===== src/rtl/counter_arb.sv =====
// Round-robin arbiter granting a shared counter to NREQ requesters.
// Define COUNTER_ARB_TIMEOUT_EN to build the RUN-cycle watchdog.
module counter_arb #(
  parameter int WIDTH = 8,
  parameter int NREQ  = 2
) (
  input  logic                  clk,
  input  logic                  rst,
  input  logic [NREQ-1:0]       req,
  input  logic [NREQ*WIDTH-1:0] start_value,
  output logic [NREQ-1:0]       gnt,
  output logic [NREQ-1:0]       done,
  output logic [NREQ-1:0]       aborted,
  output logic                  busy,
  output logic                  err,
  output logic                  cnt_load,
  output logic [WIDTH-1:0]      cnt_load_value,
  output logic                  cnt_enable,
  input  logic                  cnt_overflow
);

  localparam int IW = (NREQ > 1) ? $clog2(NREQ) : 1;

  typedef enum logic [1:0] {
    IDLE, LOAD, RUN, DONE
  } state_t;

  state_t          state, state_nx;
  logic [IW-1:0]   idx, idx_nx;
  logic [IW-1:0]   rr_ptr, rr_nx;
  logic [IW-1:0]   win, nxt_idx;
  logic [WIDTH-1:0] val, val_nx;
  logic [NREQ-1:0] abt, abt_nx;
  logic            err_q, err_nx;
  logic            found;
  logic            wd_hit;

  function automatic logic [IW-1:0] slot(
    input logic [IW-1:0] p,
    input int            k
  );
    int j;
    j = int'(p) + k;
    if (j >= NREQ) j -= NREQ;
    return IW'(j);
  endfunction

  always_comb begin
    win   = '0;
    found = 1'b0;
    for (int k = 0; k < NREQ; k++) begin
      if (!found && req[slot(rr_ptr, k)]) begin
        win   = slot(rr_ptr, k);
        found = 1'b1;
      end
    end
  end

  assign nxt_idx = (int'(idx) == NREQ - 1) ? '0 : idx + IW'(1);

`ifdef COUNTER_ARB_TIMEOUT_EN
  localparam int WW = WIDTH + 2;
  localparam logic [WW-1:0] WD_LAST = WW'(2 ** WIDTH + 3);

  logic [WW-1:0] wd, wd_nx;

  always_comb begin
    wd_nx = '0;
    if (state == RUN) wd_nx = wd + WW'(1);
  end

  always_ff @(posedge clk) begin
    if (rst) wd <= '0;
    else     wd <= wd_nx;
  end

  // wd holds the number of RUN cycles already completed
  assign wd_hit = (state == RUN) && (wd == WD_LAST);
`else
  assign wd_hit = 1'b0;
`endif

  always_comb begin
    state_nx = state;
    idx_nx   = idx;
    val_nx   = val;
    rr_nx    = rr_ptr;
    abt_nx   = '0;
    err_nx   = 1'b0;
    case (state)
      IDLE: begin
        if (found) begin
          idx_nx   = win;
          val_nx   = start_value[int'(win)*WIDTH +: WIDTH];
          state_nx = LOAD;
        end
      end
      LOAD, RUN: begin
        if (!req[idx]) begin
          state_nx    = IDLE;
          abt_nx[idx] = 1'b1;
          rr_nx       = nxt_idx;
        end else if (state == LOAD) begin
          state_nx = RUN;
        end else if (cnt_overflow) begin
          state_nx = DONE;
        end else if (wd_hit) begin
          state_nx    = IDLE;
          abt_nx[idx] = 1'b1;
          err_nx      = 1'b1;
          rr_nx       = nxt_idx;
        end
      end
      DONE: begin
        state_nx = IDLE;
        rr_nx    = nxt_idx;
      end
      default: state_nx = IDLE;
    endcase
  end

  always_ff @(posedge clk) begin
    if (rst) begin
      state  <= IDLE;
      idx    <= '0;
      val    <= '0;
      rr_ptr <= '0;
      abt    <= '0;
      err_q  <= 1'b0;
    end else begin
      state  <= state_nx;
      idx    <= idx_nx;
      val    <= val_nx;
      rr_ptr <= rr_nx;
      abt    <= abt_nx;
      err_q  <= err_nx;
    end
  end

  assign gnt = (state == LOAD || state == RUN) ? (NREQ'(1) << idx) : '0;
  assign done = (state == DONE) ? (NREQ'(1) << idx) : '0;
  assign aborted = abt;
  assign err = err_q;
  assign busy = (state != IDLE);
  assign cnt_load = (state == LOAD);
  assign cnt_enable = (state == RUN);
  assign cnt_load_value = val;

endmodule


===== config.mk =====
export PLATFORM = asap7
export DESIGN_NAME = counter_arb
export DESIGN_NICKNAME = d
export VERILOG_FILES = /design/src/rtl/counter_arb.sv
export SDC_FILE = /design/constraint.sdc
export NUM_CORES = 1
export LEC_CHECK = 0
export ABC_AREA = 0
export BUFFER_PORTS_ARGS = -buffer_cell BUFx2_ASAP7_75t_R
export CAP_MARGIN = 20
export CORE_MARGIN = 1.2
export CORE_UTILIZATION = 48
export CORNER = BC
export CTS_CLUSTER_SIZE = 8
export DETAILED_ROUTE_END_ITERATION = 10
export GPL_TIMING_DRIVEN = 0
export PLACE_DENSITY = 0.8
export SYNTH_ARGS = -nofsm -noshare
export SYNTH_HDL_FRONTEND = slang
export SYNTH_SLANG_ARGS = --single-unit

===== constraint.sdc =====
# times in ps, capacitances in fF
create_clock -name clk -period 180 [get_ports clk]
set_clock_uncertainty 15 [all_clocks]
set_input_delay 9 -clock clk [delete_from_list [all_inputs] [get_ports clk]]
set_output_delay 9 -clock clk [all_outputs]
set_load 5 [all_outputs]

==> impl_metrics.ini, run 1 <==
[run_status]
status = complete, no violations

[global_route]
track_usage_pct = 6.83
grt_first_pass_wirelength_um = 456
grt_max_degree = 11
first_global_vias = 1096
grt.overflow.total = 0

[worst_setup_path]
regToRegSetupSlack_ps = 12
crit_start = state[1]
r2r_end = aborted[1]
crit_type = reg2out
crit_end = gnt[0]
arrival_ps = 149
endpoint_kind = output pin
cp.required_ps = 156
start_kind = flip-flop
r2r_start = state[1]
crit_fanout = 8
ff2ff_path_depth = 6

[floorplanning]
pin_count = 39
dieWidth_um = 7.38
coreArea_sq_um = 22.6
rows = 17
initial_core_util_pct = 52.8
dieArea_sq_um = 54.5
die_y_um = 7.38

[layout]
final_nets = 180
fin_area_sq_um = 17.1
drive_gt1_share_pct = 60.8
syn2layout_area_growth_pct = 43.8
antenna_cells = 0
utilization_pct = 76.0

[sta]
fmaxAchievable_ghz = 5.77
setup_viol = 0
fin_ws_ps = 6.68
rsz0062_at_grt = false
setup_tns_ps = 0
worstMarginPinSlew_ps = 45.6
min_period_over_period_pct = 96.3
hold_viol = 0
min_period_ps = 173
slew_violations = 0
relSlewSlack_pct = 85.7

[detailed_routing]
drt_iter0_markers = 16
vias = 1058
ant_nets = 0
avgRoutedWirePerCell_um = 1.45
drc = 0
wirelength_um = 278
vias_per_cell = 5.51
drtPass1Iterations = 2

[logic_synthesis]
synth_top_area_share_pct = 34.3
synth_cells = 101
yosysWarnings = 1
synth-seq-cells = 14
synth_cell_types = 22
synth_seq_area_share_pct = 34.3
synth_top_area_cell = DFFHQNx1
postSynthAreaPerCell_sq_um = 0.118
syn-num-nets = 122
synth.area.top_cells = DFFHQNx1 34%, OA211x2 11%, OA21x2 7.7%
syn_area_sq_um = 11.9

[clock_tree]
cts_max_level = 1
worstSkewPairLatency_ps = 32
cts_buffer_depth = 2
cts_sinks = 14
cts_made_buffers = 3
root_buffer = BUFx2
clkTransAtPathRegs_ps = 20
cts_tree = built

[place]
post-dp-hpwl_um = 207
post-place-ws_ps = 10.9
post_dp_cell_area_sq_um = 15.6
portBuffers = 37
gp_congestion = 0.477

[power_and_ir_drop]
power.leakage_nw = 10.6
powerDensity_mw_per_mm2 = 21500
finalPower_uw = 368
ir_drop_mv = 7.84

[worst_hold_path]
min_path_type = in2reg

[flow_run]
drv_cap = 0
synthesized netlist by cell type, drive strengths merged:
| library cell | number |
|---|---|
| AND2 | 6 |
| AND3 | 5 |
| OA31 | 1 |
| INV | 19 |
| OA21 | 9 |
| TIELO | 1 |
| OR3 | 1 |
| OA211 | 11 |
| NOR2 | 4 |
| AO32 | 1 |
| OR2 | 1 |
| XNOR2 | 1 |
| OR4 | 1 |
| AO21 | 10 |
| BUF | 7 |
| DFFHQN | 14 |
| NAND2 | 9 |
stage by stage:
step	hold WS (ps)	cells
after floorplan	-1.86	101
after global placement	14.1	172
after detailed placement	14.6	172
after CTS	1.37	192
after global routing	1.16	192
final	1.54	192
cells in the final DEF (no fill, tap or decap):
cell and count:
INVx2 1, AO21x2 1, OA211x2 11, AO32x1 1, NOR2x1 4, BUFx2 57, AO21x1 9, XNOR2x2 1
BUFx6f 3, TIELOx1 1, DFFHQNx1 14, OA31x2 1, OR2x2 1, OR4x1 1, NAND2x2 1, BUFx12f 1
AND3x1 5, OR3x1 1, NAND2x1 8, INVx1 18, BUFx4f 1, BUFx3 2, AND2x2 6, OA21x2 9
registers in the layout (all words and copies together) (netlist names):
signal	flops
aborted	2
cnt_load_value	8
idx	1
rr_ptr	1
state	2
cells by family (layout without fill, tap and decap cells):
logic type                after synthesis  after routing  synth area share [%]
AOI/OAI and AO/OA                      32             32                  28.8
xor gates and xnor gates                1              1                  1.35
buffers and inverters                  26             83                  14.8
DFF                                    14             14                  34.3
other                                   1              1                 0.367
and+or+nand+nor                        27             27                  20.4
metal layers:
metal	share of wire [%]	GRT usage, %	wire length, um
M6	0	0	0
M3	50	14.4	138
M5	6.8	4.17	19
M4	12	2.71	32
M7	0	0	0
M2	32	12.0	88
worst max-delay path, stage by stage (launching register included):
cell and delay (ps):
DFFHQNx1 41, BUFx6f 17, XNOR2x2 31, NOR2x1 9
BUFx3 17
report_power, final:
part	internal [mW]	total [mW]	switching [mW]
clock	0.0359	0.0771	0.0412
combinational	0.0749	0.149	0.0740
sequential	0.134	0.142	0.00756
total	0.245	0.368	0.123
worst min path at each step:
stage | from | end | slack (ps) | cells past startpoint
6_report | rst | cnt_load_value[0] | 2 | 4
4_1_cts | rst | cnt_load_value[0] | 1 | 4
5_1_grt | rst | cnt_load_value[0] | 1 | 4
2_1_floorplan | req[1] | aborted[1] | -2 | 2
3_5_place_dp | rst | aborted[1] | 15 | 3
3_3_place_gp | rst | aborted[1] | 14 | 3
what timing repair did:
item | in CTS | in global routing
gates resized for setup | 0 | 2
endpoints found under the hold margin | 12 | 0
setup buffers | 0 | 0
hold buffers | 16 | 0
setup endpoints to repair | 0 | 2
area by class of cell:
type | instances | area [sq um]
plain buffers | 7 | 0.919
clock buffers | 4 | 0.335
fillers | 143 | 5.42
inverters | 19 | 0.846
multi-input cells | 60 | 6.02
flip-flops and latches | 14 | 4.08
well taps | 34 | 0.991
tie cells | 1 | 0.0437
repair buffers | 53 | 3.89
Note: power is estimated with default switching activity, not from simulation.
==> run 2: changes to the inputs <==
==> constraint.sdc (replaced) <==
# times in ps, capacitances in fF
create_clock -name clk -period 160 [get_ports clk]
set_clock_uncertainty 15 [all_clocks]
set_input_delay 8 -clock clk [delete_from_list [all_inputs] [get_ports clk]]
set_output_delay 8 -clock clk [all_outputs]
set_load 5 [all_outputs]
==> run 2 against run 1 <==
Effect of this change: largest power group unchanged; routed wire length fell by 1.8%; critical path type unchanged; sequential share of layout area down 0.12 points; the run now ends with negative setup slack unresolved; hold slack better by 1.5 ps.
==> impl_metrics.ini, run 2 (synthesis gave the netlist of run 1 again) <==
[run_status]
status = finished with violations
violations = negative setup slack

[sta]
min_period_over_period_pct = 105
setup_viol = 4
worstMarginPinSlew_ps = 44.1
fmaxAchievable_ghz = 5.96
slew_violations = 0
fin_ws_ps = -7.76
rsz0062_at_grt = true
relSlewSlack_pct = 86.2
setup_tns_ps = -17.2
min_period_ps = 168
hold_viol = 0

[worst_hold_path]
min-delay-start = rst
min_path_cells = 4
min_path_type = in2reg
worstHoldEndpoint = cnt_load_value[0]

[worst_setup_path]
crit_fanout = 7
r2r_end = cnt_load_value[2]
start_kind = flip-flop
crit_type = reg2out
regToRegSetupSlack_ps = 4
cp.required_ps = 137
crit_chain = BUFx6f -> XNOR2x2 -> NOR2x1 -> BUFx3
endpoint_kind = output pin
slowest_stage = DFFHQNx1
cp_slowest_stage_delay_ps = 40
arrival_ps = 145
ff2ff_path_depth = 6
r2r_start = state[0]

[clock_tree]
cts_buffer_depth = 2
root_buffer = BUFx2
cts_sinks = 14
cts_tree = built
worstSkewPairLatency_ps = 30
cts_max_level = 1
clkTransAtPathRegs_ps = 17
cts_made_buffers = 3

[detailed_routing]
ant_nets = 0
drc = 0
vias = 1079
wirelength_um = 273
vias_per_cell = 5.62
drtPass1Iterations = 2
drt_iter0_markers = 15
avgRoutedWirePerCell_um = 1.42

[floorplanning]
dieWidth_um = 7.38
initial_core_util_pct = 52.8
dieArea_sq_um = 54.5
pin_count = 39
coreArea_sq_um = 22.6
rows = 17
die_y_um = 7.38

[global_route]
grt.overflow.total = 0
first_global_vias = 1034
grt_first_pass_wirelength_um = 426
track_usage_pct = 6.37
grt_max_degree = 11

[layout]
drive_gt1_share_pct = 60.8
final_common_cell = BUFx2
fin_area_sq_um = 17.2
final_nets = 181
fillers = 138
largest_register_ffs = 8
most-common-layout-cells = 53 x BUFx2, 18 x INVx1, 14 x DFFHQNx1, 11 x OA211x2
syn2layout_area_growth_pct = 44.6
antenna_cells = 0
fin_cells = 192

[place]
post-dp-hpwl_um = 202
post_dp_cell_area_sq_um = 15.6
place_inst = 172
gp_congestion = 0.469
portBuffers = 37

[power_and_ir_drop]
ir_drop_mv = 9.45
powerDensity_mw_per_mm2 = 23000
power.leakage_nw = 10.9
finalPower_uw = 396

[flow_run]
drv_cap = 0
## run 2: cell types whose count changed in the layout (fill, tap and decap cells not counted)
cell | before | now
BUFx2 | 57 | 53
BUFx3 | 2 | 6
BUFx4f | 1 | 0
BUFx6f | 3 | 4
## run 2: worst max-delay path: cells and delay by family (launching register included)
| family | cells | cell delay (ps) |
|---|---|---|
| simple gates | 1 | 9 |
| flops | 1 | 40 |
| xor+xnor | 1 | 31 |
| buf+inv | 2 | 34 |
## run 2: how the worst max path moves through the flow
stage | from | endpoint | slack (ps) | depth (start not counted)
3_3_place_gp | state[0] | cnt_load_value[7] | -7 | 7
3_5_place_dp | state[0] | cnt_load_value[2] | -9 | 7
2_1_floorplan | state[0] | cnt_load_value[2] | -10 | 7
5_1_grt | state[0] | gnt[1] | -12 | 4
6_report | state[0] | gnt[0] | -8 | 4
4_1_cts | state[0] | gnt[0] | -9 | 4
## run 2: cell type report
cell class	count	area, sq um	area share, %
Tie cell	1	0.0437	0.254
Sequential cell	14	4.08	23.7
Clock buffer	3	0.219	1.27
Tap cell	34	0.991	5.76
Buffer	6	0.846	4.91
Timing Repair Buffer	55	4.17	24.2
Inverter	19	0.846	4.91
Multi-Input combinational cell	60	6.02	35.0
## run 2: power by group
part / internal [mW] / leakage, nW / total (mW) / switching [mW]
combinational: 0.0872 / 8.48 / 0.171 / 0.0838
clock: 0.0255 / 0.130 / 0.0648 / 0.0393
sequential: 0.151 / 2.26 / 0.160 / 0.00859
## run 2: metrics by stage
stage | util, % | hold slack, ps | setup WS (ps)
after floorplan | - | -2.86 | -9.84
after global placement | 69.2 | 13.1 | -7.14
after detailed placement | 69.2 | 12.9 | -8.52
after CTS | 75.6 | 2.67 | -8.82
after global routing | 76.3 | 2.13 | -12.2
final | 76.3 | 3.08 | -7.76
## run 2: what timing repair did
action	4_1_cts	5_1_grt
pin swaps	0	1
endpoints found under the hold margin	12	0
resized for setup	4	2
setup buffers	1	2
setup endpoints to repair	6	8
hold buffers	15	0
## run 2: per-layer routing
metal | share of wire, % | GRT usage [%] | vias to the layer above | wire (um)
M7 | 0 | 0 | - | 0
M2 | 33 | 12.2 | 534 | 91
M3 | 45 | 12.3 | 79 | 123
M5 | 9.2 | 4.26 | 0 | 25
M1 | - | - | 443 | -
M4 | 12 | 2.63 | 23 | 33
M6 | 0 | 0 | 0 | 0
==> run 3: changes to the inputs <==
--- a/config.mk
+++ b/config.mk
@@ -8,6 +8,7 @@
 export ABC_AREA = 0
 export BUFFER_PORTS_ARGS = -buffer_cell BUFx2_ASAP7_75t_R
 export CAP_MARGIN = 20
+export CORE_ASPECT_RATIO = 0.8
 export CORE_MARGIN = 1.2
 export CORE_UTILIZATION = 48
 export CORNER = BC
@@ -15,6 +16,7 @@
 export DETAILED_ROUTE_END_ITERATION = 10
 export GPL_TIMING_DRIVEN = 0
 export PLACE_DENSITY = 0.8
+export REMOVE_ABC_BUFFERS = 1
 export SYNTH_ARGS = -nofsm -noshare
 export SYNTH_HDL_FRONTEND = slang
 export SYNTH_SLANG_ARGS = --single-unit
==> run 3 against run 2 <==
Effect of this change: the run still ends with negative setup slack unresolved; sequential share of layout area down 0.38 points; die area increased by 0.27%; via count is 2.9% higher; hold slack lost 1.4 ps; register-to-register slack lost 16 ps; worst setup slack worse by 5.0 ps; cell count is 0.52% higher; non-clock buffer count up 4; clock-buffer cell count up 1; routed wire length is 8.8% higher; largest cell class unchanged; largest power group unchanged; highest routed layer unchanged.
==> impl_metrics.ini, run 3 (synthesis gave the netlist of run 1 again) <==
[run_status]
status = finished with violations
violations = negative setup slack

[global_route]
first_global_vias = 1139
grt.overflow.total = 0
grt_first_pass_wirelength_um = 475
track_usage_pct = 6.90
grt_max_degree = 12

[flow_run]
drv_cap = 0

[detailed_routing]
ant_nets = 0
drc = 0
drt_iter0_markers = 27
wirelength_um = 297
avgRoutedWirePerCell_um = 1.54
vias = 1110
drtPass1Iterations = 4
vias_per_cell = 5.75

[sta]
setup_tns_ps = -122
min_period_ps = 173
worstMarginPinSlew_ps = 47.5
fin_ws_ps = -12.7
setup_viol = 13
min_period_over_period_pct = 108
slew_violations = 0
relSlewSlack_pct = 85.1
holdWs_ps = 1.72
hold_viol = 0
rsz0062_at_grt = true
fmaxAchievable_ghz = 5.79

[worst_setup_path]
cp_slowest_stage_delay_ps = 52
crit_type = reg2reg
crit_buf_inv = 2
arrival_ps = 182
crit_family = flip-flops
crit_chain = BUFx6f -> NAND2x2 -> AO21x2 -> BUFx6f -> NAND2x1 -> OA211x2
cp.required_ps = 169
start_kind = flip-flop
endpoint_kind = flip-flop
slowest_stage = DFFHQNx2
critPathMostFrequentCell = BUFx6f
crit_fanout = 7

[floorplanning]
pin_count = 39
initial_core_util_pct = 53.4
coreArea_sq_um = 22.3
rows = 15
dieArea_sq_um = 54.6
dieWidth_um = 7.97
die_y_um = 6.86

[power_and_ir_drop]
power.leakage_nw = 11.4
ir_drop_mv = 12.2
powerDensity_mw_per_mm2 = 24200

[layout]
syn2layout_area_growth_pct = 48.5
final_nets = 185
utilization_pct = 79.3
most-common-layout-cells = 53 x BUFx2, 17 x INVx1, 11 x OA211x2, 11 x DFFHQNx1
fillers = 104
largest_register_ffs = 8
antenna_cells = 0
final_common_cell = BUFx2
drive_gt1_share_pct = 65.0
fin_cells = 193

[clock_tree]
cts_sinks = 14
root_buffer = BUFx2
clkTransAtPathRegs_ps = 19
cts_buffer_depth = 2
cts_tree = built
cts_max_level = 1
worstSkewPairLatency_ps = 32
cts_made_buffers = 3

[place]
gp_congestion = 0.492
post-dp-hpwl_um = 189
portBuffers = 37
post-place-ws_ps = -18.7
place_inst = 161

[worst_hold_path]
min_path_type = in2reg
-- run 3: cell count changes in the layout (fill, tap and decap cells not counted) --
cell / previous run / this run
BUFx4f: 0 / 1
NAND2x1: 8 / 7
DFFHQNx1: 14 / 11
AND2x2: 6 / 5
BUFx12f: 1 / 0
INVx2: 1 / 2
DFFHQNx2: 0 / 3
AND2x4: 0 / 1
NAND2x2: 1 / 2
INVx1: 18 / 17
BUFx6f: 4 / 6
BUFx3: 6 / 9
-- run 3: worst register-to-register path: cells and delay by family, from the launching register on --
family / cells / stage delay (ps)
AND/OR/NAND/NOR: 2 / 15
flip-flops: 1 / 52
buffers and inverters: 2 / 37
AO/OA/AOI/OAI: 2 / 47
-- run 3: power by group --
part	internal [mW]	leakage [nW]	switching, mW
registers	0.152	2.38	0.0129
logic	0.0934	8.75	0.0839
clock network	0.0403	0.217	0.0448
-- run 3: timing repair --
action,4_1_cts,5_1_grt
gates cloned,1,0
setup buffers,8,3
hold endpoints to repair,12,0
resized for setup,14,5
pin swaps,6,5
hold buffers,16,0
setup endpoints to repair,16,18
-- run 3: path summary, 6_finish.rpt --
path | start | endpoint | slack [ps] | cells after the start
worst max register to register | state[1] | cnt_load_value[4] | -13 | 6
worst max-delay path | state[1] | cnt_load_value[4] | -13 | 6
worst min-delay path | req[1] | aborted[1] | 2 | 5
worst min register to register | cnt_load_value[0] | cnt_load_value[0] | 42 | 2
-- run 3: per-stage QoR --
step	power, mW	instance area (sq um)
final	0.427	17.7
after global routing	0.442	17.7
after CTS	0.419	17.2
after detailed placement	0.307	14.6
after global placement	0.305	14.6
after floorplan	0.270	11.0
-- run 3: metal layers --
layer	track usage (%)	wire length (um)	up-vias
M4	2.98	36	31
M1	-	-	452
M6	0	0	0
M5	4.15	25	0
M2	13.9	95	545
M3	12.9	139	82
M7	0	0	-
-- run 3: layout make-up --
type,instances,area [sq um],share of cell area [%]
clock buffers,4,0.335,1.90
inverters,19,0.860,4.86
multi-input cells,60,6.14,34.7
flip-flops and latches,14,4.13,23.3
well taps,30,0.875,4.95
tie cells,1,0.0437,0.247
repair buffers,65,5.31,30.0
